`src/rtl/mult32_seq_if.sv`:
```
// Handshake and operand/result bundle for the sequential multiplier.
// The control unit drives the master side; mult32_seq takes the slave side.
interface mult32_seq_if #(
    parameter int WIDTH = 32
);
    logic             START;
    logic [WIDTH-1:0] A;
    logic [WIDTH-1:0] B;
    logic [WIDTH-1:0] HI;
    logic [WIDTH-1:0] LO;
    logic             BUSY;
    logic             DONE;

    modport master (output START, A, B, input HI, LO, BUSY, DONE);
    modport slave  (input START, A, B, output HI, LO, BUSY, DONE);
endinterface

```
`src/rtl/mult32_seq.sv`:
```
// Multi-cycle shift-and-add multiplier: one WIDTH-bit ripple add per clock,
// accumulating a 2*WIDTH-bit product that is presented as HI:LO.
// Optional macro MULT_SIGNED_EN: two's-complement operands. Magnitudes are
// multiplied and the product is negated in an extra FIX cycle when the
// operand signs differ.
module mult32_seq #(
    parameter int WIDTH = 32
) (
    input  logic        CLK,
    input  logic        RST,
    mult32_seq_if.slave bus
);
    localparam int CW = $clog2(WIDTH);
    localparam logic [CW-1:0] CNT_LAST = CW'(WIDTH - 1);

`ifdef MULT_SIGNED_EN
    typedef enum logic [1:0] {S_IDLE, S_RUN, S_FIX, S_DONE} state_t;
`else
    typedef enum logic [1:0] {S_IDLE, S_RUN, S_DONE} state_t;
`endif

    // Half/full-adder ripple chain; carry-out returned in the MSB.
    function automatic logic [WIDTH:0] ripple_add(input logic [WIDTH-1:0] x,
                                                  input logic [WIDTH-1:0] y,
                                                  input logic             cin);
        logic [WIDTH-1:0] s;
        logic             c;
        c = cin;
        for (int i = 0; i < WIDTH; i++) begin
            s[i] = x[i] ^ y[i] ^ c;
            c    = (x[i] & y[i]) | (c & (x[i] ^ y[i]));
        end
        return {c, s};
    endfunction

    state_t           state_q, state_d;
    logic [WIDTH-1:0] mcand_q, mcand_d;
    logic [WIDTH-1:0] acc_hi_q, acc_hi_d;
    logic [WIDTH-1:0] acc_lo_q, acc_lo_d;
    logic [CW-1:0]    cnt_q, cnt_d;
    logic [WIDTH-1:0] hi_q, hi_d;
    logic [WIDTH-1:0] lo_q, lo_d;
    logic             busy_q, busy_d;
    logic             done_q, done_d;
    logic [WIDTH:0]   run_sum;

    // Conditional add of the multiplicand; the carry bit is kept so that it
    // shifts into the accumulator rather than being lost.
    assign run_sum = acc_lo_q[0] ? ripple_add(acc_hi_q, mcand_q, 1'b0)
                                 : {1'b0, acc_hi_q};

`ifdef MULT_SIGNED_EN
    logic             neg_q, neg_d;

    // Two's-complement magnitude: invert and add 1 through the adder chain.
    // The most-negative value maps to 2^(WIDTH-1) read as unsigned.
    function automatic logic [WIDTH-1:0] magnitude(input logic [WIDTH-1:0] x);
        logic [WIDTH:0] t;
        t = ripple_add(~x, {WIDTH{1'b0}}, 1'b1);
        return x[WIDTH-1] ? t[WIDTH-1:0] : x;
    endfunction

    // Negate the full product: the +1 ripples out of LO into HI.
    function automatic logic [2*WIDTH-1:0] negate2w(input logic [WIDTH-1:0] h,
                                                    input logic [WIDTH-1:0] l);
        logic [WIDTH:0] tl;
        logic [WIDTH:0] th;
        tl = ripple_add(~l, {WIDTH{1'b0}}, 1'b1);
        th = ripple_add(~h, {WIDTH{1'b0}}, tl[WIDTH]);
        return {th[WIDTH-1:0], tl[WIDTH-1:0]};
    endfunction
`endif

    // Next-state, datapath and registered-output computation.
    always_comb begin
        state_d  = state_q;
        mcand_d  = mcand_q;
        acc_hi_d = acc_hi_q;
        acc_lo_d = acc_lo_q;
        cnt_d    = cnt_q;
        hi_d     = hi_q;
        lo_d     = lo_q;
`ifdef MULT_SIGNED_EN
        neg_d    = neg_q;
`endif
        case (state_q)
            S_IDLE: begin
                if (bus.START) begin
`ifdef MULT_SIGNED_EN
                    neg_d    = bus.A[WIDTH-1] ^ bus.B[WIDTH-1];
                    mcand_d  = magnitude(bus.A);
                    acc_lo_d = magnitude(bus.B);
`else
                    mcand_d  = bus.A;
                    acc_lo_d = bus.B;
`endif
                    acc_hi_d = '0;
                    cnt_d    = '0;
                    state_d  = S_RUN;
                end
            end
            S_RUN: begin
                {acc_hi_d, acc_lo_d} = {run_sum, acc_lo_q[WIDTH-1:1]};
                cnt_d = cnt_q + CW'(1);
                if (cnt_q == CNT_LAST) begin
`ifdef MULT_SIGNED_EN
                    state_d = S_FIX;
`else
                    state_d = S_DONE;
                    hi_d    = acc_hi_d;
                    lo_d    = acc_lo_d;
`endif
                end
            end
`ifdef MULT_SIGNED_EN
            S_FIX: begin
                if (neg_q) begin
                    {acc_hi_d, acc_lo_d} = negate2w(acc_hi_q, acc_lo_q);
                end
                state_d = S_DONE;
                hi_d    = acc_hi_d;
                lo_d    = acc_lo_d;
            end
`endif
            S_DONE: begin
                state_d = S_IDLE;
            end
            default: begin
                state_d = S_IDLE;
            end
        endcase
`ifdef MULT_SIGNED_EN
        busy_d = (state_d == S_RUN) || (state_d == S_FIX);
`else
        busy_d = (state_d == S_RUN);
`endif
        done_d = (state_d == S_DONE);
    end

    // State and output registers; reset aborts any operation in flight.
    always_ff @(posedge CLK or negedge RST) begin
        if (!RST) begin
            state_q  <= S_IDLE;
            mcand_q  <= '0;
            acc_hi_q <= '0;
            acc_lo_q <= '0;
            cnt_q    <= '0;
            hi_q     <= '0;
            lo_q     <= '0;
            busy_q   <= 1'b0;
            done_q   <= 1'b0;
`ifdef MULT_SIGNED_EN
            neg_q    <= 1'b0;
`endif
        end else begin
            state_q  <= state_d;
            mcand_q  <= mcand_d;
            acc_hi_q <= acc_hi_d;
            acc_lo_q <= acc_lo_d;
            cnt_q    <= cnt_d;
            hi_q     <= hi_d;
            lo_q     <= lo_d;
            busy_q   <= busy_d;
            done_q   <= done_d;
`ifdef MULT_SIGNED_EN
            neg_q    <= neg_d;
`endif
        end
    end

    assign bus.HI   = hi_q;
    assign bus.LO   = lo_q;
    assign bus.BUSY = busy_q;
    assign bus.DONE = done_q;
endmodule

```
`src/flat_wrapper.sv`:
```
// flat-port wrapper written by rule: the top's interface ports become plain ports
module mult32_seq_flat 
#(
    parameter int WIDTH = 32
)
  (CLK, RST, bus_START, bus_A, bus_B, bus_HI, bus_LO, bus_BUSY, bus_DONE);
  mult32_seq_if #(.WIDTH(WIDTH)) bus_i ();
  input  logic CLK;
  input  logic RST;
  input wire logic [$bits(bus_i.START)-1:0] bus_START;
  input wire logic [$bits(bus_i.A)-1:0] bus_A;
  input wire logic [$bits(bus_i.B)-1:0] bus_B;
  output wire logic [$bits(bus_i.HI)-1:0] bus_HI;
  output wire logic [$bits(bus_i.LO)-1:0] bus_LO;
  output wire logic [$bits(bus_i.BUSY)-1:0] bus_BUSY;
  output wire logic [$bits(bus_i.DONE)-1:0] bus_DONE;
  assign bus_i.START = bus_START;
  assign bus_i.A = bus_A;
  assign bus_i.B = bus_B;
  assign bus_HI = bus_i.HI;
  assign bus_LO = bus_i.LO;
  assign bus_BUSY = bus_i.BUSY;
  assign bus_DONE = bus_i.DONE;
  mult32_seq #(.WIDTH(WIDTH)) u_core (.CLK(CLK), .RST(RST), .bus(bus_i));
endmodule
```
`config.mk`:
```
export PLATFORM = ihp-sg13g2
export DESIGN_NAME = mult32_seq_flat
export DESIGN_NICKNAME = d
export VERILOG_FILES = /design/src/rtl/mult32_seq_if.sv /design/src/rtl/mult32_seq.sv /design/src/flat_wrapper.sv
export SDC_FILE = /design/constraint.sdc
export NUM_CORES = 1
export LEC_CHECK = 0
export BUFFER_PORTS_ARGS = -buffer_cell sg13g2_buf_2
export CAP_MARGIN = 10
export CORE_UTILIZATION = 45
export DETAILED_ROUTE_END_ITERATION = 10
export PLACE_DENSITY = 0.66
export SYNTH_ARGS = -nofsm -noshare
export SYNTH_HDL_FRONTEND = slang
export SYNTH_SLANG_ARGS = --single-unit
```
`constraint.sdc`:
```
create_clock -name CLK -period 4 [get_ports CLK]
set_input_delay 0.4 -clock CLK [delete_from_list [all_inputs] [get_ports CLK]]
set_output_delay 0.4 -clock CLK [all_outputs]
set_load 0.01 [all_outputs]
```
==> Yosys cells after proc, flatten, opt, wreduce, memory -nomap -nowiden <==
Cells that the tools add are included.
{ "op_classes": {"add_sub_neg": 1, "eq_ne": 5, "n_mux": 10, "bitwise_logic": 157, "n_reduce_logical": 5} }
{ "op_table": {"columns": ["cell", "n"], "rows": [
  ["32-bit one-hot mux with 2 select lines", 2],
  ["32-bit two-way mux", 2],
  ["1-bit bitwise AND", 63],
  ["1-bit XOR", 63],
  ["33-bit two-way mux", 1],
  ["1-bit bitwise OR", 31],
  ["5-bit one-hot mux with 2 select lines", 1],
  ["2-bit AND reduction", 3],
  ["5-bit by 1-bit adder with 5-bit output (second input constant)", 1],
  ["5-bit == test (second input constant)", 1],
  ["5-bit two-way mux", 1],
  ["2-bit by 1-bit == test with 1-bit output (second input constant)", 2],
  ["2-bit two-way mux", 2],
  ["2-bit one-hot mux with 2 select lines", 1],
  ["2-bit == test (second input constant)", 1],
  ["2-bit zero test", 1],
  ["2-bit inequality test (second input constant)", 1],
  ["2-bit nonzero test", 1]
]} }
{ "word_totals": {"ff_bits": 169, "elab_cells": 187} }

==> Longest topological paths before layout <==
Gate-level depths: netlist of run 1.
{ "logic_depth": {"word_depth": 65, "depth_mapped": 17, "ltp_nobuf": 14} }

==> Worst setup path after synthesis of run 1 <==
OpenSTA, ideal clock, no wires.
{ "synth_path": {"kind": "register to register", "from": "register u_core.acc_hi_q[4]", "to": "register u_core.acc_hi_q[29]", "setup_time_ps": 126, "arrival_time_ps": 2025, "slack_ps": 1848, "stages_incl_launch_ff": 16, "path_buffers": 1, "cell_sequence": "dfrbpq_1 -> buf_16 -> xor2_1 -> nand3b_1 -> nor4_2 -> a221oi_1 -> nor4_1 -> o21ai_1 -> a221oi_1 -> o21ai_1 -> a221oi_1 -> o21ai_1 -> a21oi_1 -> nand3b_1 -> xor2_1 -> o21ai_1"} }
{ "synth_between": {"elab_chain_cells": 56} }
{ "synth_rtl": {"columns": ["item", "line", "source"], "rows": [
  ["start: declaration", "mult32_seq.sv:38", "logic [WIDTH-1:0] acc_hi_q, acc_hi_d;"],
  ["start signal: assignment", "mult32_seq.sv:158", "acc_hi_q <= acc_hi_d;"],
  ["1-bit XOR", "mult32_seq.sv:31", "c = (x[i] & y[i]) | (c & (x[i] ^ y[i]));"],
  ["1-bit bitwise AND", "mult32_seq.sv:31", null],
  ["1-bit bitwise OR (*)", "mult32_seq.sv:31", null],
  ["1-bit bitwise AND (*)", "mult32_seq.sv:31", null],
  ["1-bit bitwise OR (*)", "mult32_seq.sv:31", null],
  ["1-bit bitwise AND (*)", "mult32_seq.sv:31", null],
  ["1-bit bitwise OR (*)", "mult32_seq.sv:31", null],
  ["1-bit bitwise AND (*)", "mult32_seq.sv:31", null],
  ["(+40 left out)", null, null],
  ["1-bit bitwise OR (*)", "mult32_seq.sv:31", null],
  ["1-bit bitwise AND (*)", "mult32_seq.sv:31", null],
  ["1-bit bitwise OR (*)", "mult32_seq.sv:31", null],
  ["1-bit bitwise AND (*)", "mult32_seq.sv:31", null],
  ["1-bit bitwise OR (*)", "mult32_seq.sv:31", null],
  ["1-bit XOR (*)", "mult32_seq.sv:30", "s[i] = x[i] ^ y[i] ^ c;"],
  ["33-bit two-way mux (*)", "mult32_seq.sv:49", "assign run_sum = acc_lo_q[0] ? ripple_add(acc_hi_q, mcand_q, 1'b0)"],
  ["32-bit one-hot mux with 2 select lines (*)", "mult32_seq.sv:86", "case (state_q)"]
]} }
Mark *: on every way between the ends. The rest lies on a longest branch, timed or not.
A chain may end at the register's enable or synchronous reset.

==> Worst setup path in the final report of run 1 <==
{ "layout_path": {"from": "register u_core.mcand_q[4]", "to": "register u_core.hi_q[29], in the netlist u_core.bus.HI[29]"} }
{ "layout_between": {"elab_chain_cells": 55} }
{ "layout_rtl": {"columns": ["item", "line", "source"], "rows": [
  ["start: declaration", "mult32_seq.sv:37", "logic [WIDTH-1:0] mcand_q, mcand_d;"],
  ["start signal: assignment", "mult32_seq.sv:157", "mcand_q <= mcand_d;"],
  ["1-bit XOR", "mult32_seq.sv:31", null],
  ["1-bit bitwise AND", "mult32_seq.sv:31", null],
  ["1-bit bitwise OR (*)", "mult32_seq.sv:31", null],
  ["1-bit bitwise AND (*)", "mult32_seq.sv:31", null],
  ["1-bit bitwise OR (*)", "mult32_seq.sv:31", null],
  ["1-bit bitwise AND (*)", "mult32_seq.sv:31", null],
  ["1-bit bitwise OR (*)", "mult32_seq.sv:31", null],
  ["1-bit bitwise AND (*)", "mult32_seq.sv:31", null],
  ["(+39 left out)", null, null],
  ["1-bit bitwise AND (*)", "mult32_seq.sv:31", null],
  ["1-bit bitwise OR (*)", "mult32_seq.sv:31", null],
  ["1-bit bitwise AND (*)", "mult32_seq.sv:31", null],
  ["1-bit bitwise OR (*)", "mult32_seq.sv:31", null],
  ["1-bit bitwise AND (*)", "mult32_seq.sv:31", null],
  ["1-bit bitwise OR (*)", "mult32_seq.sv:31", null],
  ["1-bit XOR (*)", "mult32_seq.sv:30", null],
  ["33-bit two-way mux (*)", "mult32_seq.sv:49", null],
  ["end signal: assignment", "mult32_seq.sv:161", "hi_q <= hi_d;"],
  ["end: declaration", "mult32_seq.sv:41", "logic [WIDTH-1:0] hi_q, hi_d;"]
]} }
Marked as above.

==> impl_metrics.csv, run 1 <==
group,metric,value,unit
run_status,status,"finished with violations",
run_status,violations,"max-fanout violations",
min_path,min_path_cells,3,
floorplanning,ios,133,
route,wl_metal2,15.7,mm
route,drtAntennaViolNets,0,
min_path,min_path_type,"primary input to flop",
global_routing,grt_max_degree,17,
setup_path,cp-start-kind,"flop",
cts,clock_latency,0.37,ns
placement,globalplace.congestion,0.523,
sta,min_period,2.57,ns
layout,layout-drive-gt1-share,17.5,%
setup_path,r2r_end,"u_core.bus.HI[29]",
sta,skew,0.0106,ns
synthesis,synthCells,907,
synthesis,avgSynthCellArea,17.5,µm²
sta,finalSetupViolCount,0,
sta,fmax,389,MHz
floorplanning,core_area,34700,µm²
route,wl_metal4,522,µm
route,drt_pre_antenna_iters,4,
setup_path,worstSetupPathType,"flop to flop",
global_routing,grt_pass1_wl,46.3,mm
setup_path,critPathRequiredTime,4.24,ns
setup_path,rrSetupSlack,1.43,ns
min_path,hp-start,"bus_A[28]",
route,metal3_length,13.5,mm
cts,cts_setup_buffers,0,
power,powerDensity,424,nW/µm²
global_routing,antenna_found_initial,0,
floorplanning,die_y,223,µm
floorplanning,n_tap_cell,0,
floorplanning,die_x,223,µm
cts,numCtsBuffers,49,
route,drt-vias-per-instance,6.30,
cts,cts-root-buf,"buf_8",
sta,fin_crit_sh,64.2,%
global_routing,grt_pass1_vias,7239,
sta,drv_fanout,1,
cts,ctsLongestPathBuffers,3,
cts,clk_pin_slew,0.03,ns
route,wl_per_cell,27.2,µm
synthesis,seq_area_frac_synth,51.6,%
route,drtIter0Drc,335,
sta,finalHoldViolations,0,
layout,final_nets,1157,
sta,grt_setup_unrepaired,"false",
route,vias,6897,
layout,syn_to_final_growth,15.4,%
sta,tns,0,ns
layout,finalNonFillerCells,1095,
min_path,holdPathEnd,"u_core.mcand_q[28]",
synthesis,syn-cell-area,15800,µm²
cts,cts_tree,"done",
global_routing,track_usage,7.88,%
floorplanning,start_util,45.7,%
power,ir_worst_vdd,5.37,mV
floorplanning,rows,49,
route,drc_errors,0,
cts,cts_num_sinks,167,
layout,diodes,0,
placement,dp_cells,1039,
sta,slew_headroom,85.7,%
synthesis,synth_top_flop_cell,"dfrbpq_1",
synthesis,yosysWarnings,1,
synthesis,synth_nets,974,
synthesis,ys_types,35,
placement,io_buffers,132,
global_routing,grt_overflow,0,
cts,h-tree-depth,5,
sta,worst_pin_slew,0.360,ns
sta,slew_violations,0,
setup_path,regToRegStartpoint,"u_core.mcand_q[4]",
cts,hold_buffers,0,
synthesis,synth-seq-cells,167,
setup_path,reg2reg_depth,14,
setup_path,crit_fanout,6,
cts,cts-resized-gates,0,
flow_run,max-cap-violations,0,
setup_path,end_kind,"flop",
power,leakagePower,1.14,µW
route,routed_wl,29.7,mm
setup_path,cp.arrival,2.81,ns
floorplanning,dieArea,49600,µm²
placement,dp_hpwl,22.5,mm
flip-flops by register name, indices dropped and copies added, names as in the netlist:
name and flops:
u_core.acc_hi_q 32, u_core.acc_lo_q 32, u_core.bus.DONE 1, u_core.bus.HI 32
u_core.bus.LO 32, u_core.cnt_q 5, u_core.mcand_q 32, u_core.state_q 1
worst max-delay path: stages, from the launching register on:
cell and delay [ns]:
dfrbpq_1 0.24, xor2_1 0.14, nand3b_1 0.11, nor4_2 0.19, a221oi_1 0.17, nor4_1 0.20
o21ai_1 0.12, a221oi_1 0.24, o21ai_1 0.18, a221oi_1 0.19, o21ai_1 0.16, a21oi_1 0.13
nand3b_1 0.11, xor2_1 0.15, o21ai_1 0.09
logic make-up (layout without fill, tap and decap cells):
kind of cell,count (synthesis),count (layout),synth area share (%)
compound gates,267,267,16.8
simple gates,243,243,12.8
flops,167,167,51.6
buf+inv,114,302,6.85
xor+xnor,60,60,5.50
mux,56,56,6.42
Yosys cell counts, types with 11 or more instances:
library cell | n | share of area, %
a21o_1 | 17 | 1.4
a21oi_1 | 32 | 1.8
a22oi_1 | 67 | 4.6
buf_1 | 67 | 3.1
buf_8 | 11 | 1.6
dfrbpq_1 | 167 | 52
inv_1 | 24 | 0.82
mux2_1 | 55 | 6.3
nand2_1 | 120 | 5.5
nand3_1 | 26 | 1.5
nor2_1 | 27 | 1.2
o21ai_1 | 140 | 8.0
or2_1 | 11 | 0.63
xnor2_1 | 27 | 2.5
xor2_1 | 33 | 3.0
layout by cell type (no fill, tap or decap), drive strengths merged:
cell    netlist  final
or2          13     13
nor3         10     10
xor2         33     33
nand3b        9      9
nor2         28     28
inv          24     31
o21ai       140    140
a21o         17     17
a21oi        35     35
nand4         5      5
nand3        26     26
a22oi        67     67
mux2         56     56
and2         10     10
and3          5      5
a221oi        8      8
nor2b         8      8
nand2       121    121
dfrbpq      167    167
nor4          2      2
or3           1      1
buf          90    271
xnor2        27     27
nand2b        5      5
metrics by stage:
| step | hold slack, ns | util [%] | setup WS, ns | area, µm² | power, µW |
|---|---|---|---|---|---|
| CTS | 0.168 | 52.7 | 1.44 | 18300 | 7800 |
| global placement | 0.272 | 48.3 | 1.53 | 16700 | 5990 |
| global route | 0.167 | 52.7 | 1.17 | 18300 | 8210 |
| finish | 0.193 | 52.7 | 1.43 | 18300 | 7760 |
| floorplan | 0.272 | - | 1.85 | 15800 | 5490 |
| detailed placement | 0.275 | 48.3 | 1.47 | 16700 | 6040 |
worst max-delay path by stage:
stage / slack [ns] / from / end
3_5_place_dp: 1.47 / u_core.mcand_q[4] / u_core.bus.HI[29]
3_3_place_gp: 1.53 / u_core.mcand_q[4] / u_core.bus.HI[31]
6_report: 1.43 / u_core.mcand_q[4] / u_core.bus.HI[29]
2_1_floorplan: 1.85 / u_core.acc_hi_q[4] / u_core.acc_hi_q[29]
5_1_grt: 1.17 / u_core.mcand_q[4] / u_core.bus.HI[29]
4_1_cts: 1.44 / u_core.mcand_q[4] / u_core.bus.HI[29]
power breakdown:
part	total (µW)	internal (µW)	switching, µW
Combinational	2220	1040	1180
Sequential	3800	3320	481
Clock	1730	1190	544
routing by layer:
layer   track usage, %  part of all wire, %  vias to the layer above
Metal5               0                    0                        -
Metal3            13.1                   45                       85
Metal2            19.0                   53                     3167
Metal4               0                  1.8                        0
Metal1               -                    -                     3645
final cells by class:
| cell class | count | area, µm² |
|---|---|---|
| inverters | 24 | 131 |
| clock inverters | 7 | 38.1 |
| repair buffers | 222 | 1850 |
| fillers | 1952 | 16400 |
| multi-input cells | 626 | 6580 |
| clock buffers | 49 | 1500 |
| flip-flops and latches | 167 | 8180 |
No activity file was read; power rests on OpenSTA's default activity.
==> run 2: changes to the inputs <==
Clock period 4 ns to 2.4 ns, I/O delays scaled along.
==> run 2 against run 1 <==
The flow still finishes with violations (max-fanout violations). Critical path depth grew 1. Register-to-register slack lost 1.3 ns. Core utilization grew 1.2 points. Cell count grew 3.7%.
==> impl_metrics.csv, run 2 (synthesis results as in run 1) <==
group,metric,value,unit
power,ir_worst_vdd,13.3,mV
power,clock_power_share,22.0,%
placement,globalplace.congestion,0.527,
route,routed_wl,30.9,mm
floorplanning,die_y,223,µm
route,drtAntennaViolNets,0,
sta,drv_fanout,1,
layout,final_cell_mix,"dfrbpq_1, buf_2, o21ai_1",
setup_path,crit_chain,"and3_2, a21oi_2, o21ai_1, a221oi_1, buf_2, o21ai_1, o21ai_1, a221oi_1, o21ai_1, a221oi_1, o21ai_1, nand3_1, a21oi_2, o21ai_1, a21o_1",
global_routing,grt_pass1_vias,7326,
global_routing,grt_pass1_wl,47.7,mm
setup_path,cp-start-kind,"flop",
run_status,status,"finished with violations",
min_path,min_path_type,"primary input to flop",
setup_path,slowest_delay,0.22,ns
sta,min_period,2.27,ns
route,vias,7115,
setup_path,cp.arrival,2.53,ns
global_routing,grt_max_degree,17,
setup_path,crit_buf_inv,1,
power,powerDensity,705,nW/µm²
cts,ctsLongestPathBuffers,3,
run_status,violations,"max-fanout violations",
cts,numCtsBuffers,49,
sta,tns,0,ns
flow_run,max-cap-violations,0,
power,leakagePower,1.13,µW
layout,diodes,0,
layout,final_nets,1197,
sta,fmax,440,MHz
layout,layout-drive-gt1-share,19.2,%
cts,cts_num_sinks,167,
floorplanning,ios,133,
sta,worst_pin_slew,0.409,ns
sta,slew_violations,0,
sta,fin_crit_sh,94.7,%
route,wl_per_cell,27.2,µm
setup_path,critPathRequiredTime,2.66,ns
cts,cts-root-buf,"buf_8",
setup_path,crit_top_cell,"o21ai_1",
power,p_comb_share,29.9,%
power,switching_share,28.8,%
sta,skew,0.0123,ns
route,drt-vias-per-instance,6.27,
cts,h-tree-depth,5,
setup_path,crit_fanout,4,
setup_path,end_kind,"flop",
setup_path,crit_family,"compound AO/OA/AOI/OAI gates",
route,drt_pre_antenna_iters,4,
setup_path,slowest_stage,"a221oi_1",
power,power.total,13200,µW
power,seqPwrFrac,48.1,%
cts,clock_latency,0.38,ns
floorplanning,die_x,223,µm
route,drc_errors,0,
layout,post-route-util,53.9,%
floorplanning,start_util,45.7,%
global_routing,antenna_found_initial,0,
layout,syn_to_final_growth,18.0,%
setup_path,worstSetupPathType,"flop to flop",
sta,finalHoldViolations,0,
floorplanning,dieArea,49600,µm²
cts,clk_pin_slew,0.03,ns
global_routing,grt_overflow,0,
layout,layout_commonest_cell,"dfrbpq_1",
sta,finalSetupViolCount,0,
power,power.switching,3800,µW
route,drtIter0Drc,371,
global_routing,track_usage,8.21,%
placement,dp_hpwl,23.4,mm
floorplanning,n_tap_cell,0,
sta,grt_setup_unrepaired,"true",
sta,slew_headroom,83.7,%
cts,cts_tree,"done",
floorplanning,rows,49,
power,intPower,9380,µW
floorplanning,core_area,34700,µm²
placement,io_buffers,132,
-- run 2: final timing paths --
| path | startpoint | to | slack (ns) | cells after the start |
|---|---|---|---|---|
| max in group asynchronous | RST | u_core.bus.LO[10] | 1.56 | 4 |
| setup / recovery | u_core.acc_hi_q[1] | u_core.acc_hi_q[31] | 0.13 | 15 |
| hold reg to reg | u_core.bus.HI[24] | u_core.bus.HI[24] | 0.28 | 2 |
| min in group asynchronous | RST | u_core.bus.LO[17] | 0.10 | 1 |
| setup reg to reg | u_core.acc_hi_q[1] | u_core.acc_hi_q[31] | 0.13 | 15 |
| hold / removal | bus_A[5] | u_core.mcand_q[5] | 0.04 | 3 |
-- run 2: layer usage --
metal | GRT usage [%] | vias to the layer above | wire (µm)
Metal2 | 19.8 | 3260 | 16300
Metal1 | - | 3732 | -
Metal5 | 0 | - | 17
Metal3 | 13.5 | 121 | 13900
Metal4 | 0.0798 | 2 | 621
-- run 2: power by group through the flow --
stage	combinational [µW]	sequential, µW	clock [µW]
2_1_floorplan	3120	6040	0
3_3_place_gp	3730	6330	0
6_report	3950	6340	2900
5_1_grt	4390	6480	3070
4_1_cts	3850	6330	2930
3_5_place_dp	3830	6340	0
-- run 2: stage by stage --
step           instance area, µm²  setup WS, ns  instances  hold slack [ns]
3_5_place_dp                16900        0.0260       1061            0.275
4_1_cts                     18500        0.0111       1118          0.00531
3_3_place_gp                16900         0.106       1061            0.270
5_1_grt                     18700       -0.0379       1135         -0.00294
2_1_floorplan               15800         0.248        907            0.272
6_report                    18700         0.127       1135           0.0399
-- run 2: final cells by class --
type | instances | area, µm²
clock inverters | 7 | 38.1
repair buffers | 262 | 2200
fillers | 1898 | 16000
inverters | 24 | 131
clock buffers | 49 | 1500
multi-input cells | 626 | 6610
flip-flops and latches | 167 | 8200
-- run 2: timing repair --
item	4_1_cts	5_1_grt
gates cloned	0	0
pin swaps	3	22
setup endpoints to repair	2	14
endpoints found under the hold margin	0	5
hold buffers	0	5
resized for setup	0	19
setup buffers	1	12
-- run 2: tightest hold or removal path, cell delays in order --
cell and delay [ns]:
buf_2 0.06, nand2_1 0.03, o21ai_1 0.04
